### config.mk
export PLATFORM = ihp-sg13g2
export DESIGN_NAME = alu_step_sequencer_flat
export DESIGN_NICKNAME = d
export VERILOG_FILES = /design/src/rtl/alu_step_sequencer_if.sv /design/src/rtl/alu_step_sequencer.sv /design/src/flat_wrapper.sv
export SDC_FILE = /design/constraint.sdc
export NUM_CORES = 1
export LEC_CHECK = 0
export ABC_AREA = 1
export BUFFER_PORTS_ARGS = -buffer_cell sg13g2_buf_4
export CORE_MARGIN = 20
export CORE_UTILIZATION = 49
export DETAILED_ROUTE_END_ITERATION = 8
export PLACE_DENSITY = 0.83
export SETUP_SLACK_MARGIN = 0.15
export SYNTH_ARGS = -nofsm -noshare
export SYNTH_HDL_FRONTEND = slang
export SYNTH_SLANG_ARGS = --single-unit
### constraint.sdc
create_clock -name clk -period 1.15 [get_ports clk]
set_clock_uncertainty 0.05 [all_clocks]
set_input_delay 0.0575 -clock clk [delete_from_list [all_inputs] [get_ports clk]]
set_output_delay 0.0575 -clock clk [all_outputs]
set_load 0.02 [all_outputs]
### src/rtl/alu_step_sequencer_if.sv
// rtl/alu_step_sequencer_if.sv - control bus between the step sequencer and the Mini SRC datapath
interface alu_step_sequencer_if #(
  parameter int NUM_REGS = 16
);
  logic                start;
  logic                mem_rdy;
  logic [31:0]         ir;
  logic                Pout;
  logic                MARen;
  logic                Pen;
  logic                Read;
  logic                MDRen;
  logic                MDROut;
  logic                IRen;
  logic                Yen;
  logic                ZLOen;
  logic                ZHIen;
  logic                ZLOout;
  logic                ZHIout;
  logic                HIen;
  logic                LOen;
  logic [NUM_REGS-1:0] R_out;
  logic [NUM_REGS-1:0] R_en;
  logic [4:0]          alu_control;
  logic                done;
  logic                illegal;
  logic                mem_fault;

  // Sequencer side: consumes IR / handshake, drives every strobe.
  modport master (
    input  start, mem_rdy, ir,
    output Pout, MARen, Pen, Read, MDRen, MDROut, IRen, Yen,
    output ZLOen, ZHIen, ZLOout, ZHIout, HIen, LOen,
    output R_out, R_en, alu_control, done, illegal, mem_fault
  );

  // Datapath side.
  modport slave (
    output start, mem_rdy, ir,
    input  Pout, MARen, Pen, Read, MDRen, MDROut, IRen, Yen,
    input  ZLOen, ZHIen, ZLOout, ZHIout, HIen, LOen,
    input  R_out, R_en, alu_control, done, illegal, mem_fault
  );
endinterface

### src/rtl/alu_step_sequencer.sv
// rtl/alu_step_sequencer.sv - fetch/execute control-step sequencer for Mini SRC ALU instructions
module alu_step_sequencer #(
  parameter int         NUM_REGS    = 16,
  parameter logic [4:0] INC_OP      = 5'b11111,
  parameter int         MEM_TIMEOUT = 15
) (
  input  logic                 clk,
  input  logic                 clr,
  alu_step_sequencer_if.master bus
);

  localparam logic [3:0] S_IDLE = 4'd0;
  localparam logic [3:0] S_T0   = 4'd1;
  localparam logic [3:0] S_T1   = 4'd2;
  localparam logic [3:0] S_T1W  = 4'd3;
  localparam logic [3:0] S_T2   = 4'd4;
  localparam logic [3:0] S_T3   = 4'd5;
  localparam logic [3:0] S_T4   = 4'd6;
  localparam logic [3:0] S_T5   = 4'd7;
  localparam logic [3:0] S_T6   = 4'd8;
  localparam logic [3:0] S_ERR  = 4'd9;

  localparam int            CW        = (MEM_TIMEOUT > 1) ? $clog2(MEM_TIMEOUT + 1) : 1;
  localparam logic [CW-1:0] WAIT_LAST = CW'(MEM_TIMEOUT - 1);

  logic [3:0]    state_q, state_d;
  logic [CW-1:0] wait_q, wait_d;
  logic          illegal_q, illegal_d;
  logic          fault_q, fault_d;

  logic [4:0] op;
  logic [3:0] ra, rb, rc;
  logic       is_a, is_m, is_u, bad_dec;
  logic [3:0] after_done;
  logic       unused_ir;

  assign op        = bus.ir[31:27];
  assign ra        = bus.ir[26:23];
  assign rb        = bus.ir[22:19];
  assign rc        = bus.ir[18:15];
  assign unused_ir = ^bus.ir[14:0];

  assign is_a    = (op >= 5'd3) && (op <= 5'd11);
  assign is_m    = (op == 5'd15) || (op == 5'd16);
  assign is_u    = (op == 5'd17) || (op == 5'd18);
  // rc is only a source for the 3-register class, so only check it there.
  assign bad_dec = !(is_a || is_m || is_u)
                || (int'(ra) >= NUM_REGS) || (int'(rb) >= NUM_REGS)
                || (is_a && (int'(rc) >= NUM_REGS));

  // Holding start through the final step chains straight into the next fetch.
  assign after_done = bus.start ? S_T0 : S_IDLE;

  assign bus.illegal   = illegal_q;
  assign bus.mem_fault = fault_q;

  function automatic logic [NUM_REGS-1:0] onehot(input logic [3:0] idx);
    return NUM_REGS'(1) << idx;
  endfunction

  // State, wait counter and sticky error flags.
  always_ff @(posedge clk) begin
    if (clr) begin
      state_q   <= S_IDLE;
      wait_q    <= '0;
      illegal_q <= 1'b0;
      fault_q   <= 1'b0;
    end else begin
      state_q   <= state_d;
      wait_q    <= wait_d;
      illegal_q <= illegal_d;
      fault_q   <= fault_d;
    end
  end

  // Next-state: fetch with variable-latency read, then class-specific execute.
  always_comb begin
    state_d   = state_q;
    wait_d    = wait_q;
    illegal_d = illegal_q;
    fault_d   = fault_q;
    case (state_q)
      S_IDLE: if (bus.start) state_d = S_T0;
      S_T0:   state_d = S_T1;
      S_T1: begin
        wait_d  = '0;
        state_d = bus.mem_rdy ? S_T2 : S_T1W;
      end
      S_T1W: begin
        if (bus.mem_rdy) begin
          state_d = S_T2;
        end else if (wait_q == WAIT_LAST) begin
          state_d = S_ERR;
          fault_d = 1'b1;
        end else begin
          wait_d = wait_q + 1'b1;
        end
      end
      S_T2:   state_d = S_T3;
      S_T3: begin
        if (bad_dec) begin
          state_d   = S_ERR;
          illegal_d = 1'b1;
        end else begin
          state_d = S_T4;
        end
      end
      S_T4:   state_d = is_u ? after_done : S_T5;
      S_T5:   state_d = is_a ? after_done : S_T6;
      S_T6:   state_d = after_done;
      S_ERR:  state_d = S_ERR;
      default: state_d = S_IDLE;
    endcase
  end

  // Strobe decode; everything defaults low so IDLE/ERR drive nothing.
  always_comb begin
    bus.Pout        = 1'b0;
    bus.MARen       = 1'b0;
    bus.Pen         = 1'b0;
    bus.Read        = 1'b0;
    bus.MDRen       = 1'b0;
    bus.MDROut      = 1'b0;
    bus.IRen        = 1'b0;
    bus.Yen         = 1'b0;
    bus.ZLOen       = 1'b0;
    bus.ZHIen       = 1'b0;
    bus.ZLOout      = 1'b0;
    bus.ZHIout      = 1'b0;
    bus.HIen        = 1'b0;
    bus.LOen        = 1'b0;
    bus.R_out       = '0;
    bus.R_en        = '0;
    bus.alu_control = 5'd0;
    bus.done        = 1'b0;
    case (state_q)
      S_T0: begin
        bus.Pout        = 1'b1;
        bus.MARen       = 1'b1;
        bus.ZLOen       = 1'b1;
        bus.alu_control = INC_OP;
      end
      S_T1: begin
        bus.ZLOout = 1'b1;
        bus.Pen    = 1'b1;
        bus.Read   = 1'b1;
        bus.MDRen  = bus.mem_rdy;
      end
      S_T1W: begin
        bus.Read  = 1'b1;
        bus.MDRen = bus.mem_rdy;
      end
      S_T2: begin
        bus.MDROut = 1'b1;
        bus.IRen   = 1'b1;
      end
      S_T3: begin
        if (!bad_dec) begin
          if (is_u) begin
            bus.R_out       = onehot(rb);
            bus.ZLOen       = 1'b1;
            bus.alu_control = op;
          end else begin
            bus.R_out = onehot(is_m ? ra : rb);
            bus.Yen   = 1'b1;
          end
        end
      end
      S_T4: begin
        if (is_u) begin
          bus.ZLOout = 1'b1;
          bus.R_en   = onehot(ra);
          bus.done   = 1'b1;
        end else begin
          bus.R_out       = onehot(is_m ? rb : rc);
          bus.alu_control = op;
          bus.ZLOen       = 1'b1;
          bus.ZHIen       = is_m;
        end
      end
      S_T5: begin
        bus.ZLOout = 1'b1;
        if (is_a) begin
          bus.R_en = onehot(ra);
          bus.done = 1'b1;
        end else begin
          bus.LOen = 1'b1;
        end
      end
      S_T6: begin
        bus.ZHIout = 1'b1;
        bus.HIen   = 1'b1;
        bus.done   = 1'b1;
      end
      default: ;
    endcase
  end

endmodule

### src/flat_wrapper.sv
// flat-port wrapper written by rule: the top's interface ports become plain ports
module alu_step_sequencer_flat 
#(
  parameter int         NUM_REGS    = 16,
  parameter logic [4:0] INC_OP      = 5'b11111,
  parameter int         MEM_TIMEOUT = 15
)
  (clk, clr, bus_start, bus_mem_rdy, bus_ir, bus_Pout, bus_MARen, bus_Pen, bus_Read, bus_MDRen, bus_MDROut, bus_IRen, bus_Yen, bus_ZLOen, bus_ZHIen, bus_ZLOout, bus_ZHIout, bus_HIen, bus_LOen, bus_R_out, bus_R_en, bus_alu_control, bus_done, bus_illegal, bus_mem_fault);
  alu_step_sequencer_if #(.NUM_REGS(NUM_REGS)) bus_i ();
  input  logic clk;
  input  logic clr;
  input wire logic [$bits(bus_i.start)-1:0] bus_start;
  input wire logic [$bits(bus_i.mem_rdy)-1:0] bus_mem_rdy;
  input wire logic [$bits(bus_i.ir)-1:0] bus_ir;
  output wire logic [$bits(bus_i.Pout)-1:0] bus_Pout;
  output wire logic [$bits(bus_i.MARen)-1:0] bus_MARen;
  output wire logic [$bits(bus_i.Pen)-1:0] bus_Pen;
  output wire logic [$bits(bus_i.Read)-1:0] bus_Read;
  output wire logic [$bits(bus_i.MDRen)-1:0] bus_MDRen;
  output wire logic [$bits(bus_i.MDROut)-1:0] bus_MDROut;
  output wire logic [$bits(bus_i.IRen)-1:0] bus_IRen;
  output wire logic [$bits(bus_i.Yen)-1:0] bus_Yen;
  output wire logic [$bits(bus_i.ZLOen)-1:0] bus_ZLOen;
  output wire logic [$bits(bus_i.ZHIen)-1:0] bus_ZHIen;
  output wire logic [$bits(bus_i.ZLOout)-1:0] bus_ZLOout;
  output wire logic [$bits(bus_i.ZHIout)-1:0] bus_ZHIout;
  output wire logic [$bits(bus_i.HIen)-1:0] bus_HIen;
  output wire logic [$bits(bus_i.LOen)-1:0] bus_LOen;
  output wire logic [$bits(bus_i.R_out)-1:0] bus_R_out;
  output wire logic [$bits(bus_i.R_en)-1:0] bus_R_en;
  output wire logic [$bits(bus_i.alu_control)-1:0] bus_alu_control;
  output wire logic [$bits(bus_i.done)-1:0] bus_done;
  output wire logic [$bits(bus_i.illegal)-1:0] bus_illegal;
  output wire logic [$bits(bus_i.mem_fault)-1:0] bus_mem_fault;
  assign bus_i.start = bus_start;
  assign bus_i.mem_rdy = bus_mem_rdy;
  assign bus_i.ir = bus_ir;
  assign bus_Pout = bus_i.Pout;
  assign bus_MARen = bus_i.MARen;
  assign bus_Pen = bus_i.Pen;
  assign bus_Read = bus_i.Read;
  assign bus_MDRen = bus_i.MDRen;
  assign bus_MDROut = bus_i.MDROut;
  assign bus_IRen = bus_i.IRen;
  assign bus_Yen = bus_i.Yen;
  assign bus_ZLOen = bus_i.ZLOen;
  assign bus_ZHIen = bus_i.ZHIen;
  assign bus_ZLOout = bus_i.ZLOout;
  assign bus_ZHIout = bus_i.ZHIout;
  assign bus_HIen = bus_i.HIen;
  assign bus_LOen = bus_i.LOen;
  assign bus_R_out = bus_i.R_out;
  assign bus_R_en = bus_i.R_en;
  assign bus_alu_control = bus_i.alu_control;
  assign bus_done = bus_i.done;
  assign bus_illegal = bus_i.illegal;
  assign bus_mem_fault = bus_i.mem_fault;
  alu_step_sequencer #(.NUM_REGS(NUM_REGS), .INC_OP(INC_OP), .MEM_TIMEOUT(MEM_TIMEOUT)) u_core (.clk(clk), .clr(clr), .bus(bus_i));
endmodule
### ihp-sg13g2_excerpts/config.mk
# Some lines of ihp-sg13g2/config.mk
# The design's config.mk overrides what is set with ?=.
export DONT_USE_CELLS += \
sg13g2_lgcp_1 \
sg13g2_sighold \
sg13g2_slgcp_1 \
sg13g2_dfrbp_2
export MIN_ROUTING_LAYER    ?= Metal2
export MAX_ROUTING_LAYER    ?= Metal5
### ihp-sg13g2_excerpts/tech.lef
# Some lines of ihp-sg13g2/lef/sg13g2_tech.lef
LAYER Metal1
  TYPE ROUTING ;
  DIRECTION HORIZONTAL ;
  PITCH 0.42 ;
  WIDTH 0.16 ;
END Metal1
LAYER Metal2
  TYPE ROUTING ;
  DIRECTION VERTICAL ;
  PITCH 0.48 ;
  WIDTH 0.20 ;
END Metal2
LAYER Metal3
  TYPE ROUTING ;
  DIRECTION HORIZONTAL ;
  PITCH 0.42 ;
  WIDTH 0.20 ;
END Metal3
LAYER Metal4
  TYPE ROUTING ;
  DIRECTION VERTICAL ;
  PITCH 0.48 ;
  WIDTH 0.20 ;
END Metal4
LAYER Metal5
  TYPE ROUTING ;
  DIRECTION HORIZONTAL ;
  PITCH 0.42 ;
  WIDTH 0.20 ;
END Metal5
# Some lines of ihp-sg13g2/lef/sg13g2_stdcell.lef
SITE CoreSite
  CLASS CORE ;
  SIZE 0.48 BY 3.78 ;
END CoreSite
### ihp-sg13g2_excerpts/setRC.tcl
# Some lines of ihp-sg13g2/setRC.tcl
# Resistance in kohm and capacitance in pF, per um of wire. Final timing uses extracted values instead.
set_layer_rc -layer Metal2 -resistance 2.53519E-03 -capacitance 1.69121E-04
set_layer_rc -layer Metal3 -resistance 1.54329E-03 -capacitance 1.82832E-04
set_layer_rc -layer Metal4 -resistance 6.31424E-04 -capacitance 1.66454E-04
set_layer_rc -layer Metal5 -resistance 6.84051E-04 -capacitance 8.57431E-05
set_wire_rc -signal -resistance 2.07259E-03 -capacitance 1.73072E-04
set_wire_rc -clock -resistance 2.48603E-03 -capacitance 1.44812E-04
### ihp-sg13g2_excerpts/cells.lib
/* Excerpt of the cell library that the flow read, with its values unchanged. Cells: for some kinds
   of gate, the type with the most instances after synthesis (run 1). It also covers part of the
   worst setup path after synthesis (run 1). Some of that path's arcs have their delay table, with
   only the index points near the path's slews and loads. Further tables are examples, with their
   first few index points only. Everything else is left out. */
/* ihp-sg13g2/lib/sg13g2_stdcell_typ_1p20V_25C.lib */
library (sg13g2_stdcell_typ_1p20V_25C) {
  delay_model : table_lookup;
  capacitive_load_unit (1,pf);
  leakage_power_unit : "1pW";
  time_unit : "1ns";
  voltage_unit : "1V";
  input_threshold_pct_fall : 50;
  input_threshold_pct_rise : 50;
  nom_temperature : 25;
  nom_voltage : 1.2;
  output_threshold_pct_fall : 50;
  output_threshold_pct_rise : 50;
  slew_lower_threshold_pct_fall : 20;
  slew_lower_threshold_pct_rise : 20;
  slew_upper_threshold_pct_fall : 80;
  slew_upper_threshold_pct_rise : 80;
  operating_conditions (sg13g2_stdcell_typ_1p20V_25C) {
    process : 1;
    temperature : 25;
    voltage : 1.2;
  }
  power_lut_template (POWER_7x7ds1) {
    variable_1 : input_transition_time;
    variable_2 : total_output_net_capacitance;
  }
  lu_table_template (TIMING_DELAY_7x7ds1) {
    variable_1 : input_net_transition;
    variable_2 : total_output_net_capacitance;
  }
  cell (sg13g2_a21oi_1) {
    area : 9.072;
    cell_leakage_power : 114.477;
    pin (Y) {
      direction : "output";
      function : "!((A1*A2)+B1)";
    }
    pin (A1) {
      direction : "input";
      capacitance : 0.00301392;
    }
    pin (A2) {
      direction : "input";
      capacitance : 0.00304949;
    }
    pin (B1) {
      direction : "input";
      capacitance : 0.00287829;
    }
  }
  cell (sg13g2_dfrbpq_1) {
    area : 48.9888;
    pin (Q) {
      direction : "output";
      function : "IQ";
      timing () {
        related_pin : "CLK";
        timing_sense : non_unate;
        timing_type : rising_edge;
        cell_rise (TIMING_DELAY_7x7ds1) {
          index_1 ("0.0186, 0.0966");
          index_2 ("0.001, 0.0234");
          values ( \
            "0.156312, 0.221556", \
            "0.193883, 0.259702" \
          );
        }
      }
    }
    pin (CLK) {
      direction : "input";
      capacitance : 0.00276968;
    }
    pin (D) {
      direction : "input";
      capacitance : 0.00141962;
    }
    pin (RESET_B) {
      direction : "input";
      capacitance : 0.00508666;
    }
    ff (IQ,IQN) {
      clear : "RESET_B'";
      clocked_on : "CLK";
      next_state : "D";
    }
  }
  cell (sg13g2_inv_1) {
    area : 5.4432;
    cell_leakage_power : 63.0032;
    pin (Y) {
      direction : "output";
      function : "!(A)";
      timing () {
        related_pin : "A";
        timing_sense : negative_unate;
        timing_type : combinational;
        cell_fall (TIMING_DELAY_7x7ds1) {
          index_1 ("0.0186, 0.0966");
          index_2 ("0.001, 0.0234");
          values ( \
            "0.0198838, 0.0721482", \
            "0.0396842, 0.11785" \
          );
        }
      }
      internal_power () {
        related_pin : "A";
        rise_power (POWER_7x7ds1) {
          index_1 ("0.0186, 0.0966, 0.174");
          index_2 ("0.001, 0.0234, 0.039");
          values ( \
            "0.00151837, 0.00195253, 0.00194656", \
            "0.00151792, 0.00171085, 0.00178751", \
            "0.0017014, 0.00165515, 0.00170146" \
          );
        }
      }
    }
    pin (A) {
      direction : "input";
      capacitance : 0.00286745;
    }
  }
  cell (sg13g2_nand2_1) {
    area : 7.2576;
    cell_leakage_power : 81.2456;
    pin (Y) {
      direction : "output";
      function : "!(A*B)";
      timing () {
        related_pin : "B";
        timing_sense : negative_unate;
        timing_type : combinational;
        cell_rise (TIMING_DELAY_7x7ds1) {
          index_1 ("0.0186, 0.0966");
          index_2 ("0.001, 0.0234");
          values ( \
            "0.0264791, 0.090237", \
            "0.0522366, 0.133473" \
          );
        }
      }
      internal_power () {
        related_pin : "B";
        rise_power (POWER_7x7ds1) {
          index_1 ("0.0186, 0.0966, 0.174");
          index_2 ("0.001, 0.0234, 0.039");
          values ( \
            "0.00191815, 0.00206323, 0.00203896", \
            "0.00176814, 0.00192937, 0.00193448", \
            "0.00188254, 0.00186873, 0.00190522" \
          );
        }
      }
    }
    pin (A) {
      direction : "input";
      capacitance : 0.00288593;
    }
    pin (B) {
      direction : "input";
      capacitance : 0.00297812;
    }
  }
  cell (sg13g2_nand2_2) {
    area : 10.8864;
    pin (Y) {
      direction : "output";
      function : "!(A*B)";
      timing () {
        related_pin : "A";
        timing_sense : negative_unate;
        timing_type : combinational;
        cell_fall (TIMING_DELAY_7x7ds1) {
          index_1 ("0.0186, 0.0966, 0.174");
          index_2 ("0.001, 0.0468, 0.078");
          values ( \
            "0.027759, 0.128487, 0.194985", \
            "0.0486642, 0.169885, 0.237191", \
            "0.0604594, 0.205843, 0.277278" \
          );
        }
      }
    }
    pin (A) {
      direction : "input";
      capacitance : 0.00559162;
    }
    pin (B) {
      direction : "input";
      capacitance : 0.00571313;
    }
  }
  cell (sg13g2_nand2b_1) {
    area : 9.072;
    pin (Y) {
      direction : "output";
      function : "!(!A_N*B)";
      timing () {
        related_pin : "B";
        timing_sense : negative_unate;
        timing_type : combinational;
        cell_fall (TIMING_DELAY_7x7ds1) {
          index_1 ("0.0966, 0.174, 0.3294");
          index_2 ("0.001, 0.0234");
          values ( \
            "0.0611691, 0.167966", \
            "0.0754259, 0.198831", \
            "0.0940075, 0.24977" \
          );
        }
      }
    }
    pin (A_N) {
      direction : "input";
      capacitance : 0.00224218;
    }
    pin (B) {
      direction : "input";
      capacitance : 0.00302537;
    }
  }
  cell (sg13g2_nor2_1) {
    area : 7.2576;
    cell_leakage_power : 82.9235;
    pin (Y) {
      direction : "output";
      function : "!(A+B)";
    }
    pin (A) {
      direction : "input";
      capacitance : 0.00304068;
    }
    pin (B) {
      direction : "input";
      capacitance : 0.00291906;
    }
  }
  cell (sg13g2_nor4_1) {
    area : 10.8864;
    pin (Y) {
      direction : "output";
      function : "!(A+B+C+D)";
      timing () {
        related_pin : "B";
        timing_sense : negative_unate;
        timing_type : combinational;
        cell_rise (TIMING_DELAY_7x7ds1) {
          index_1 ("0.0186, 0.0966");
          index_2 ("0.001, 0.0234");
          values ( \
            "0.110973, 0.377816", \
            "0.136035, 0.404107" \
          );
        }
      }
      timing () {
        related_pin : "D";
        timing_sense : negative_unate;
        timing_type : combinational;
        cell_rise (TIMING_DELAY_7x7ds1) {
          index_1 ("0.0186, 0.0966");
          index_2 ("0.001, 0.0234, 0.039");
          values ( \
            "0.0712824, 0.340684, 0.524092", \
            "0.0957404, 0.36616, 0.550425" \
          );
        }
      }
    }
    pin (A) {
      direction : "input";
      capacitance : 0.00298675;
    }
    pin (B) {
      direction : "input";
      capacitance : 0.003003;
    }
    pin (C) {
      direction : "input";
      capacitance : 0.00297233;
    }
    pin (D) {
      direction : "input";
      capacitance : 0.00283259;
    }
  }
}
# [Use of the excerpt's cells after synthesis (run 1)]
[synth_cell_usage] lib_cell="nand2_1" n=84 total_area_um2=609.6
[synth_cell_usage] lib_cell="inv_1" n=33 total_area_um2=179.6
[synth_cell_usage] lib_cell="nor2_1" n=23 total_area_um2=166.9
[synth_cell_usage] lib_cell="nor4_1" n=17 total_area_um2=185.1
[synth_cell_usage] lib_cell="a21oi_1" n=13 total_area_um2=117.9
[synth_cell_usage] lib_cell="dfrbpq_1" n=10 total_area_um2=489.9
[synth_cell_usage] lib_cell="nand2_2" n=8 total_area_um2=87.1
[synth_cell_usage] lib_cell="nand2b_1" n=4 total_area_um2=36.3
[synth_cell_usage] lib_cell="other types (21)" n=90 total_area_um2=889.0
[synth_cell_usage] lib_cell="total" n=282 total_area_um2=2761.5

# [Slew, load and delay along the worst setup path after synthesis (run 1)]
# OpenSTA, ideal clock, no wires.
[synth_path_start] kind="register to output" launch_clk_at_ns=0.0000
[synth_arcs] lib_cell="dfrbpq_1" arc="CLK->Q" edge_in_out="rise->rise" input_slew_ns=0.0000 fanout=4 load_pF=0.0148 arc_delay_ns=0.1875
[synth_arcs] lib_cell="inv_1" arc="A->Y" edge_in_out="rise->fall" input_slew_ns=0.0702 fanout=3 load_pF=0.0087 arc_delay_ns=0.0569
[synth_arcs] lib_cell="nor4_1" arc="B->Y" edge_in_out="fall->rise" input_slew_ns=0.0422 fanout=3 load_pF=0.0083 arc_delay_ns=0.2059
[synth_arcs] lib_cell="nand2b_1" arc="B->Y" edge_in_out="rise->fall" input_slew_ns=0.2003 fanout=2 load_pF=0.0057 arc_delay_ns=0.1056
[synth_arcs] lib_cell="nand2_1" arc="B->Y" edge_in_out="fall->rise" input_slew_ns=0.0674 fanout=3 load_pF=0.0137 arc_delay_ns=0.0850
[synth_arcs] lib_cell="nand2_2" arc="A->Y" edge_in_out="rise->fall" input_slew_ns=0.0758 fanout=8 load_pF=0.0219 arc_delay_ns=0.0960
[synth_arcs] lib_cell="nor4_1" arc="D->Y" edge_in_out="fall->rise" input_slew_ns=0.0834 fanout=1 load_pF=0.0200 arc_delay_ns=0.3208
[synth_capture] t_arrival_ns=1.0578 required_time_ns=1.0425 slack_ns=-0.0153

==> reports/results.ini, run 1 <==
[synthesis]
ys_ff_latch=10
syn_area_um2=2762
synth_area_per_cell_um2=9.793
yosys_warnings=1
syn-instance-count=282
ys_types=29
ys_seq_area_frac=0.1774

[clock_tree]
htree_levels=1
numCtsBuffers=3
clk_path_buf_depth=2
cts.sinks=10
cts-root-buf=buf_4

[floorplanning]
rows=19
io_pins=90
die_w_um=115.1
start_util=0.5135
die_y_um=115.1

[placement]
port-buffer-count=74
placedCellCount=416
dpl_cell_area_um2=4585
detailed_place_hpwl_mm=7.576
gp_congestion=0.5386

[status]
lastStage=global routing
status=did not finish
toolErrorMsg=[ERROR DPL-0038] Utilization greater than 100%, impossible to legalize

[sta]
worst-ep-kind=register input
worst_endpoint=u_core.state_q[0]$_SDFFE_PP0P_/D

[grt]
grt_max_degree=9

cells by family after synthesis:
logic type | synth area share
buffers and inverters | 0.1229
other | 0.002628
flip-flops | 0.1774
AND/OR/NAND/NOR | 0.6012
AO/OA/AOI/OAI | 0.09591
synth_stat cells:
cell / number / area, µm²
nand2_1: 84 / 609.6
nand3_1: 34 / 308.4
inv_1: 33 / 179.6
nor2_1: 23 / 166.9
nor4_1: 17 / 185.1
a21oi_1: 13 / 117.9
dfrbpq_1: 10 / 489.9
o21ai_1: 9 / 81.65
nand2_2: 8 / 87.09
nor2_2: 7 / 76.20
buf_1: 6 / 43.55
nor3_1: 6 / 54.43
inv_2: 4 / 29.03
nand2b_1: 4 / 36.29
buf_2: 3 / 27.22
nor2b_1: 3 / 27.22
a21o_1: 2 / 25.40
a21oi_2: 2 / 29.03
inv_4: 2 / 21.77
nand3b_1: 2 / 25.40
nor2b_2: 2 / 25.40
a22oi_1: 1 / 10.85
buf_4: 1 / 14.52
buf_8: 1 / 23.59
nand4_1: 1 / 10.89
nor3_2: 1 / 16.33
nor4_2: 1 / 21.77
or2_1: 1 / 9.072
tiehi: 1 / 7.258
stage by stage:
stage / worst slack [ps] / hold slack (ps)
after floorplan: 58.89 / 60.18
after global placement: -49.42 / 160.4
after detailed placement: -75.71 / 164.5
after CTS: -212.7 / 100.2
repair_timing:
action                     CTS
hold endpoints to repair     4
setup buffers               31
pin swaps                   27
gates resized for setup     40
cloned                       0
hold buffers                 1
setup endpoints to repair   59
==> run 2: changes to the inputs <==
CORE_AREA = 20 20 111 114   (was unset)
CORE_MARGIN = unset   (was 20)
CORE_UTILIZATION = unset   (was 49)
DIE_AREA = 0 0 131 134   (was unset)
PLACE_DENSITY = unset   (was 0.83)
PLACE_DENSITY_LB_ADDON = 0.15   (was unset)
SETUP_SLACK_MARGIN = unset   (was 0.15)
==> run 2 against run 1 <==
Area after synthesis unchanged. Synthesized cell count did not move. The flow now finishes, with violations (setup timing).
==> reports/results.ini, run 2 <==
[critical_path]
critPathMostFrequentCell=nand2_2
start_kind=flop
max_stage_delay_ps=220
path_cells=inv_4 > nor4_2 > nand2_2 > nand2_2 > nand2_2 > buf_1 > nor4_2 > buf_4
cp_slowest_cell=nor4_2
r2r_end=u_core.state_q[3]$_SDFFE_PP0P_
reg2reg_from=u_core.state_q[1]$_SDFFE_PP0P_
rr_worst_depth=12
arrival_ps=1320
crit_type=reg2out
ff2ff_setup_slack_ps=-160
critical_path_peak_fanout=4
worstPathRequired_ps=1040
worst_setup_path_end_kind=output pin

[finish]
nNetsFinal=488
final_cell_area_um2=5082
layout_common_cells=74 x buf_1, 63 x nand2_1, 59 x buf_4, 34 x nand3_1, 29 x nand2_2
drive_gt1_frac=0.3956
antennaDiodeCount=0
top_regs=u_core.state_q x4, u_core.wait_q x4
area_growth_pct=84.03
mostFrequentLayoutCell=buf_1

[placement]
gp_congestion=0.5591
dpl_cell_area_um2=4311
port-buffer-count=74
detailed_place_hpwl_mm=6.993

[pwr]
p_per_area_nw_per_um2=398.2
vdd_ir_drop_max_v=0.007781
p_leak_nw=234.6

[synthesis]
synth.area.top_cells=nand2_1 22%, dfrbpq_1 18%, nand3_1 11%
synth.most_common_cell=nand2_1
synth_common_cells=84 x nand2_1, 34 x nand3_1, 33 x inv_1
ys_types=29
ys_seq_area_frac=0.1774
syn-instance-count=282
ys_ff_latch=10
yosys_warnings=1
yosys_most_used_dff=dfrbpq_1
synth_top_area_share=0.2208
yosysTopAreaCell=nand2_1
synth_area_per_cell_um2=9.793
syn_area_um2=2762

[sta]
hold_viol_final=0
fin_crit_ps=1423
drv_fanout=0
rsz0062_at_grt=yes
drv_slew=0
tightest_slew_ps=258.0
worst_slack_ps=-272.8
fmax_mhz=702.9
setup_viol=42
holdWs_ps=96.71
tns_ps=-8460
slew_headroom=0.8971
post-route-period-util=1.237

[floorplanning]
die_y_um=134
dieArea_um2=17550
rows=24
tap_cells=0
io_pins=90
fp.coreArea_um2=8230
die_w_um=131
start_util=0.3355

[drt]
wl_metal3_mm=4.018
vias=2271
avgRoutedWirePerCell_um=20.33
wl_metal4_um=132
finalWirelength_mm=9.149
route.layer.metal2.wl_mm=4.998
drt_iter0_markers=137
drc=0
vias_per_cell=5.047
dr.pass1.iters=4
antenna_left=0

[clock_tree]
htree_levels=1
cts.sinks=10
numCtsBuffers=3
cts.clk_slew.worst_paths_ps=50
cts_tree=built
clk_path_buf_depth=2
insertion_delay_ps=170
cts-root-buf=buf_4

[hold_path]
hold_path_class=in2reg
min_to=u_core.state_q[0]$_SDFFE_PP0P_
min_from=bus_start
hold_depth=5

[grt]
grt_pass1_vias=2304
grt_overflow=0
grt_antenna_before_repair=0
grt_use_total=0.06888
grt_pass1_wl_mm=13.98
grt_max_degree=9

[status]
violations=setup timing
status=finished with violations

[run]
drv_cap=0

==> run 2: layer usage <==
layer,vias to the layer above,part of all wire,track usage
Metal5,-,0,0
Metal4,0,0.014,0
Metal3,40,0.44,0.1110
Metal2,988,0.55,0.1730
Metal1,1243,-,-
==> run 2: power breakdown <==
part	internal, mW	switching (mW)	total, mW
logic	0.579	0.680	1.26
registers	0.551	0.0339	0.585
clock network	0.0959	0.0837	0.180
total	1.23	0.798	2.02
==> run 2: logic make-up after synthesis <==
group | synth area share
buffers and inverters | 0.1229
DFF | 0.1774
AOI/OAI and AO/OA | 0.09591
and+or+nand+nor | 0.6012
other | 0.002628
==> run 2: area by class of cell <==
cell class | count | area, µm²
clock buffers | 3 | 43.55
fillers | 485 | 3148
inverters | 39 | 239.5
multi-input cells | 221 | 2232
flip-flops and latches | 10 | 497.1
tie cells | 10 | 72.58
repair buffers | 167 | 1998
==> run 2: worst max-delay path by stage <==
stage	startpoint	to	slack, ps
2_1_floorplan	u_core.state_q[0]$_SDFFE_PP0P_	bus_R_en[0]	-20
3_3_place_gp	u_core.state_q[1]$_SDFFE_PP0P_	bus_R_out[2]	-90
4_1_cts	u_core.state_q[2]$_SDFFE_PP0P_	bus_R_out[10]	-230
6_report	u_core.state_q[1]$_SDFFE_PP0P_	bus_R_en[12]	-270
5_1_grt	u_core.state_q[1]$_SDFFE_PP0P_	bus_R_en[15]	-350
3_5_place_dp	u_core.state_q[1]$_SDFFE_PP0P_	bus_R_en[1]	-100
==> run 2: worst max-delay path, delay by kind of cell, from the launching register on <==
| kind | cells | cell delay [ps] |
|---|---|---|
| buffers and inverters | 3 | 290 |
| flip-flops | 1 | 200 |
| AND/OR/NAND/NOR | 5 | 650 |
==> run 2: stage by stage <==
stage | power (mW) | std cells | util | worst slack (ps)
after CTS | 1.937 | 447 | 0.6036 | -227.4
after global routing | 2.154 | 450 | 0.6175 | -353.0
final | 2.024 | 450 | 0.6175 | -272.8
after detailed placement | 1.649 | 421 | 0.5238 | -101.6
after global placement | 1.642 | 421 | 0.5238 | -87.03
after floorplan | 1.134 | 291 | - | -15.33
==> run 2: timing repair <==
item / 4_1_cts / 5_1_grt
pin swaps: 43 / 31
setup buffers: 41 / 12
hold buffers: 1 / 0
endpoints found under the hold margin: 4 / 0
resized for setup: 60 / 28
setup endpoints to repair: 48 / 55
(Power assumes the default switching activity.)
==> run 3: changes to the inputs <==
BUFFER_PORTS_ARGS = unset   (was -buffer_cell sg13g2_buf_4)
DONT_BUFFER_PORTS = 1   (was unset)
==> run 3 against run 2 <==
The flow still finishes with violations (setup timing). Worst setup slack gained 120 ps. Final cell count shrank 18%. Clock-buffer cell count is the same. Worst hold slack lost 42 ps. Clock power shrank 5%. Combinational power shrank 24%. Non-clock buffer count shrank 79. Sequential power is essentially flat. Fmax grew 8.8%. Sequential share of layout area grew 2.9 points. Critical endpoint is now bus_R_en[8]. Largest power group unchanged.
==> reports/results.ini, run 3 (synthesized netlist as in run 2, its figures left out) <==
[critical_path]
critPathMostFrequentCell=nand2_2
max_stage_delay_ps=200
start_kind=flop
rr_worst_depth=11
ff2ff_setup_slack_ps=0
worst_setup_path_end_kind=output pin
cp_slowest_cell=dfrbpq_2
cpLargestDelayFamily=simple AND/OR/NAND/NOR gates
path_cells=inv_4 > nor4_2 > nand2_2 > nand2_2 > nand2_2 > buf_2 > nor4_2 > buf_2
critical_path_peak_fanout=7
crit_type=reg2out
worstPathRequired_ps=1040
arrival_ps=1200
r2r_end=u_core.state_q[0]$_SDFFE_PP0P_
reg2reg_from=u_core.state_q[1]$_SDFFE_PP0P_
crit_buf_inv=3

[finish]
top_regs=u_core.state_q x4, u_core.wait_q x4
antennaDiodeCount=0
drive_gt1_frac=0.3450
mostFrequentLayoutCell=nand2_1
nNetsFinal=409
area_growth_pct=41.52
layout_common_cells=60 x nand2_1, 50 x buf_1, 34 x nand3_1, 32 x nand2_2, 29 x inv_1
final_util=0.4749

[clock_tree]
insertion_delay_ps=170
cts.sinks=10
cts.clk_slew.worst_paths_ps=40
clk_path_buf_depth=2
htree_levels=1
cts_tree=built
numCtsBuffers=3
cts-root-buf=buf_4

[run]
drv_cap=0

[hold_path]
hold_depth=4
min_to=u_core.state_q[0]$_SDFFE_PP0P_
min_from=bus_start
hold_path_class=in2reg

[floorplanning]
die_y_um=134
die_w_um=131
io_pins=90
dieArea_um2=17550
rows=24
fp.coreArea_um2=8230
start_util=0.3355
tap_cells=0

[drt]
drt_iter0_markers=108
drc=0
avgRoutedWirePerCell_um=21.73
dr.pass1.iters=4
vias_per_cell=5.342
vias=1982
finalWirelength_mm=8.062
antenna_left=0

[placement]
port-buffer-count=0
detailed_place_hpwl_mm=6.396
gp_congestion=0.5523

[sta]
hold_viol_final=0
post-route-period-util=1.137
fmax_mhz=764.9
drv_slew=0
fin_crit_ps=1307
tns_ps=-4479
drv_fanout=0
tightest_slew_ps=265.8
worst_slack_ps=-157.3
rsz0062_at_grt=yes
setup_viol=37
slew_headroom=0.8940

[pwr]
combPwrFrac=0.558
p_per_area_nw_per_um2=438.9
p_sw_uw=705.6
vdd_ir_drop_max_v=0.006621
clkPwrFrac=0.100
power_switching_share=0.4113
p_leak_nw=282.1
pwr-share-seq=0.342
p_int_mw=1.010

[grt]
grt_overflow=0
grt_pass1_vias=1911
grt_antenna_before_repair=0
grt_use_total=0.05790
grt_pass1_wl_mm=11.64
grt_max_degree=11

[status]
violations=setup timing
status=finished with violations

-- run 3: cell types whose count changed in the layout (fill, tap and decap cells not counted), moves of 3 or more --
cell / before / now
buf_1: 74 / 50
buf_2: 15 / 27
buf_4: 59 / 8
buf_8: 21 / 5
nand2_1: 63 / 60
nand2_2: 29 / 32
-- run 3: worst reg2reg max path: stages, from the launching register on --
cell and delay [ps]:
dfrbpq_2 200, inv_4 40, nor4_2 190, inv_2 70
nor2_2 80, buf_2 100, buf_8 80, buf_2 80
nor2_1 40, nand2_1 40, nor2_1 40, nor2b_1 50
-- run 3: final cells by class --
| type | count | area, µm² |
|---|---|---|
| tie cells | 10 | 72.58 |
| fillers | 560 | 4322 |
| multi-input cells | 221 | 2239 |
| inverters | 39 | 241.3 |
| flip-flops and latches | 10 | 497.1 |
| repair buffers | 88 | 814.7 |
| clock buffers | 3 | 43.55 |
-- run 3: through the flow --
stage | area [µm²] | cells | setup WS [ps] | hold slack [ps] | power, mW
finish | 3908 | 371 | -157.3 | 55.16 | 1.715
global route | 3908 | 371 | -246.7 | 63.35 | 1.841
CTS | 3567 | 356 | -155.2 | 52.74 | 1.643
detailed placement | 3239 | 345 | -44.32 | 67.75 | 1.361
global placement | 3239 | 345 | -23.45 | 66.16 | 1.356
floorplan | 2827 | 291 | -15.33 | 60.22 | 1.134
-- run 3: worst max-delay path by stage --
stage | startpoint | end | slack (ps) | cells after the start
floorplan | u_core.state_q[0]$_SDFFE_PP0P_ | bus_R_en[0] | -20 | 6
global placement | u_core.state_q[0]$_SDFFE_PP0P_ | bus_R_out[1] | -20 | 7
detailed placement | u_core.state_q[0]$_SDFFE_PP0P_ | bus_R_out[9] | -40 | 7
CTS | u_core.state_q[1]$_SDFFE_PP0P_ | bus_R_en[4] | -160 | 7
global route | u_core.state_q[3]$_SDFFE_PP0P_ | bus_R_en[8] | -250 | 7
finish | u_core.state_q[1]$_SDFFE_PP0P_ | bus_R_en[8] | -160 | 8
-- run 3: layer usage --
| layer | part of all wire | vias to the layer above | GRT usage | wire length, µm |
|---|---|---|---|---|
| Metal5 | 0 | - | 0 | 0 |
| Metal4 | 0.020 | 0 | 0.0002746 | 160 |
| Metal3 | 0.46 | 24 | 0.09986 | 3709 |
| Metal2 | 0.52 | 869 | 0.1362 | 4191 |
| Metal1 | - | 1089 | - | - |
-- run 3: power by group through the flow --
| stage | logic (mW) | registers [mW] | clock network, mW |
|---|---|---|---|
| global route | 1.06 | 0.591 | 0.191 |
| floorplan | 0.553 | 0.581 | 0 |
| finish | 0.958 | 0.586 | 0.171 |
| global placement | 0.774 | 0.582 | 0 |
| detailed placement | 0.779 | 0.582 | 0 |
| CTS | 0.885 | 0.580 | 0.179 |
-- run 3: what timing repair did --
action	4_1_cts	5_1_grt
hold buffers	1	0
setup buffers	7	16
resized for setup	39	38
pin swaps	38	28
endpoints found under the setup margin	43	54
endpoints found under the hold margin	10	0
==> run 4: changes to the inputs <==
ABC_AREA = unset   (was 1)
CORE_AREA = unset   (was 20 20 111 114)
CORE_MARGIN = 20   (was unset)
CORE_UTILIZATION = 35   (was unset)
DIE_AREA = unset   (was 0 0 131 134)
==> run 4 against run 3 <==
The run ends with hold timing, setup timing unresolved. Utilization rose by 3.1 points. Global-route usage is 0.79 points higher. Highest routed layer unchanged. Largest cell class unchanged. Fmax fell by 1.9%. Routed wire length up 14%. Largest power group unchanged.
==> reports/results.ini, run 4 <==
[drt]
vias_per_cell=5.846
drt_iter0_markers=89
finalWirelength_mm=9.179
avgRoutedWirePerCell_um=23.97
wl_metal4_um=116
wl_metal3_mm=4.606
route.layer.metal2.wl_mm=4.456
drc=0
vias=2239
dr.pass1.iters=4
antenna_left=0

[finish]
ff_latch_area_um2=497.1
final_cells=383
antennaDiodeCount=0
area_growth_pct=37.46
layout_common_cells=40 x buf_1, 40 x buf_2, 30 x o21ai_1, 29 x nor2_1, 24 x nand2_1
multi_input_area_um2=2558
drive_gt1_frac=0.3081
fill_cells=531
top_regs=u_core.state_q x4, u_core.wait_q x4
nNetsFinal=420

[grt]
grt_util_metal4=0
grt_pass1_vias=2202
grt_util_metal3=0.1170
grtUsagemetal2=0.1499
grt_overflow=0
grt_pass1_wl_mm=13.67
grt_use_total=0.06585
grt_antenna_before_repair=0
grt_busiest_layer=Metal2
grt_max_degree=15

[synthesis]
synth_common_cells=37 x nor2_1, 30 x nand2_1, 30 x o21ai_1
yosys_warnings=1
synth_xor_area_frac=0.004624
synth.area.top_cells=dfrbpq_1 16%, o21ai_1 8.7%, nor2_1 8.6%
synth.most_common_cell=nor2_1
ys_seq_area_frac=0.1561
ys_types=35
yosys_most_used_dff=dfrbpq_1
yosys.area_share.simple=0.4630
yosysTopAreaCell=dfrbpq_1
syn-instance-count=286
synth_area_per_cell_um2=10.98
synthMuxAreaShare=0.06358
synth_comb_area_leader=simple AND/OR/NAND/NOR gates
ys_ff_latch=10
synth_compound_gate_area_share=0.2277
synth_top_area_share=0.1561
syn_area_um2=3139

[placement]
gp_congestion=0.5387
detailed_place_hpwl_mm=7.339
port-buffer-count=0
placedCellCount=364

[pwr]
p_per_area_nw_per_um2=327.1
p_leak_nw=287.6
power_mw=1.411
vdd_ir_drop_max_v=0.006218

[floorplanning]
dieArea_um2=18140
fp.coreArea_um2=8535
tap_cells=0
die_w_um=134.7
rows=24
start_util=0.3678
die_y_um=134.7
io_pins=90

[clock_tree]
cts_tree=built
cts.clk_slew.worst_paths_ps=40
clk_path_buf_depth=2
cts.sinks=10
numCtsBuffers=3
htree_levels=1
insertion_delay_ps=170
cts-root-buf=buf_4

[hold_path]
hold_path_class=in2reg

[sta]
worst_slack_ps=-182.8
holdWs_ps=-0.7809
fin_crit_ps=1333
drv_slew=0
tightest_slew_ps=212.1
setup_viol=37
rsz0062_at_grt=yes
slew_headroom=0.9154
post-route-period-util=1.159
fmax_mhz=750.3
drv_fanout=0
hold_viol_final=1

[critical_path]
worst_setup_path_end_kind=output pin
critical_path_peak_fanout=6
crit_type=reg2out
arrival_ps=1230
start_kind=flop
worstPathRequired_ps=1040

[status]
status=finished with violations
violations=hold timing, setup timing

[run]
drv_cap=0

==> run 4: worst paths after layout <==
kind	to	startpoint	slack (ps)	cells past startpoint
setup reg to reg	u_core.state_q[1]$_SDFFE_PP0P_	u_core.state_q[1]$_SDFFE_PP0P_	-10	8
hold / removal	u_core.bus.mem_fault$_SDFFE_PP0P_	bus_mem_rdy	-0.8	2
hold reg to reg	u_core.wait_q[3]$_SDFFE_PP0P_	u_core.wait_q[3]$_SDFFE_PP0P_	290	2
setup / recovery	bus_R_out[4]	u_core.state_q[2]$_SDFFE_PP0P_	-180	7
==> run 4: metrics by stage <==
step | TNS (ps) | cell area (µm²) | utilization | setup WS (ps)
floorplan | -182.8 | 3219 | - | -38.03
global placement | -24.64 | 3765 | 0.4411 | -7.490
detailed placement | -206.6 | 3765 | 0.4411 | -28.43
CTS | -4835 | 4068 | 0.4766 | -196.0
global route | -8282 | 4315 | 0.5055 | -263.3
finish | -4577 | 4315 | 0.5055 | -182.8
==> run 4: cells by family after synthesis <==
| family | after synthesis |
|---|---|
| compound gates | 70 |
| xor+xnor | 1 |
| buf+inv | 30 |
| flops | 10 |
| mux | 11 |
| other cells | 1 |
| simple gates | 163 |
==> run 4: cell type report <==
type | instances | area share
Clock buffer | 4 | 0.01177
Inverter | 14 | 0.01892
Multi-Input combinational cell | 245 | 0.5929
Sequential cell | 10 | 0.1152
Tie cell | 10 | 0.01682
Timing Repair Buffer | 100 | 0.2443
==> run 4: timing repair <==
action / in CTS / in global routing
pin swaps: 15 / 15
endpoints found under the hold margin: 10 / 0
hold buffers: 2 / 0
setup buffers: 7 / 8
endpoints found under the setup margin: 47 / 56
resized for setup: 36 / 39
==> run 4: power by group <==
group | internal [mW] | switching (mW)
Sequential | 0.510 | 0.0161
Clock | 0.106 | 0.0871
Combinational | 0.323 | 0.370
==> run 4: worst max-delay path: stages (launching register included) <==
cell and delay (ps):
dfrbpq_2 190, nor2b_2 160, and3_1 160, nor2b_2 130, nand3_1 90, buf_4 110, o21ai_1 90, buf_2 120
==> run 4: layer usage <==
layer | vias to the layer above | part of all wire
Metal1 | 1187 | -
Metal2 | 1016 | 0.49
Metal3 | 36 | 0.50
Metal4 | 0 | 0.013
Metal5 | - | 0
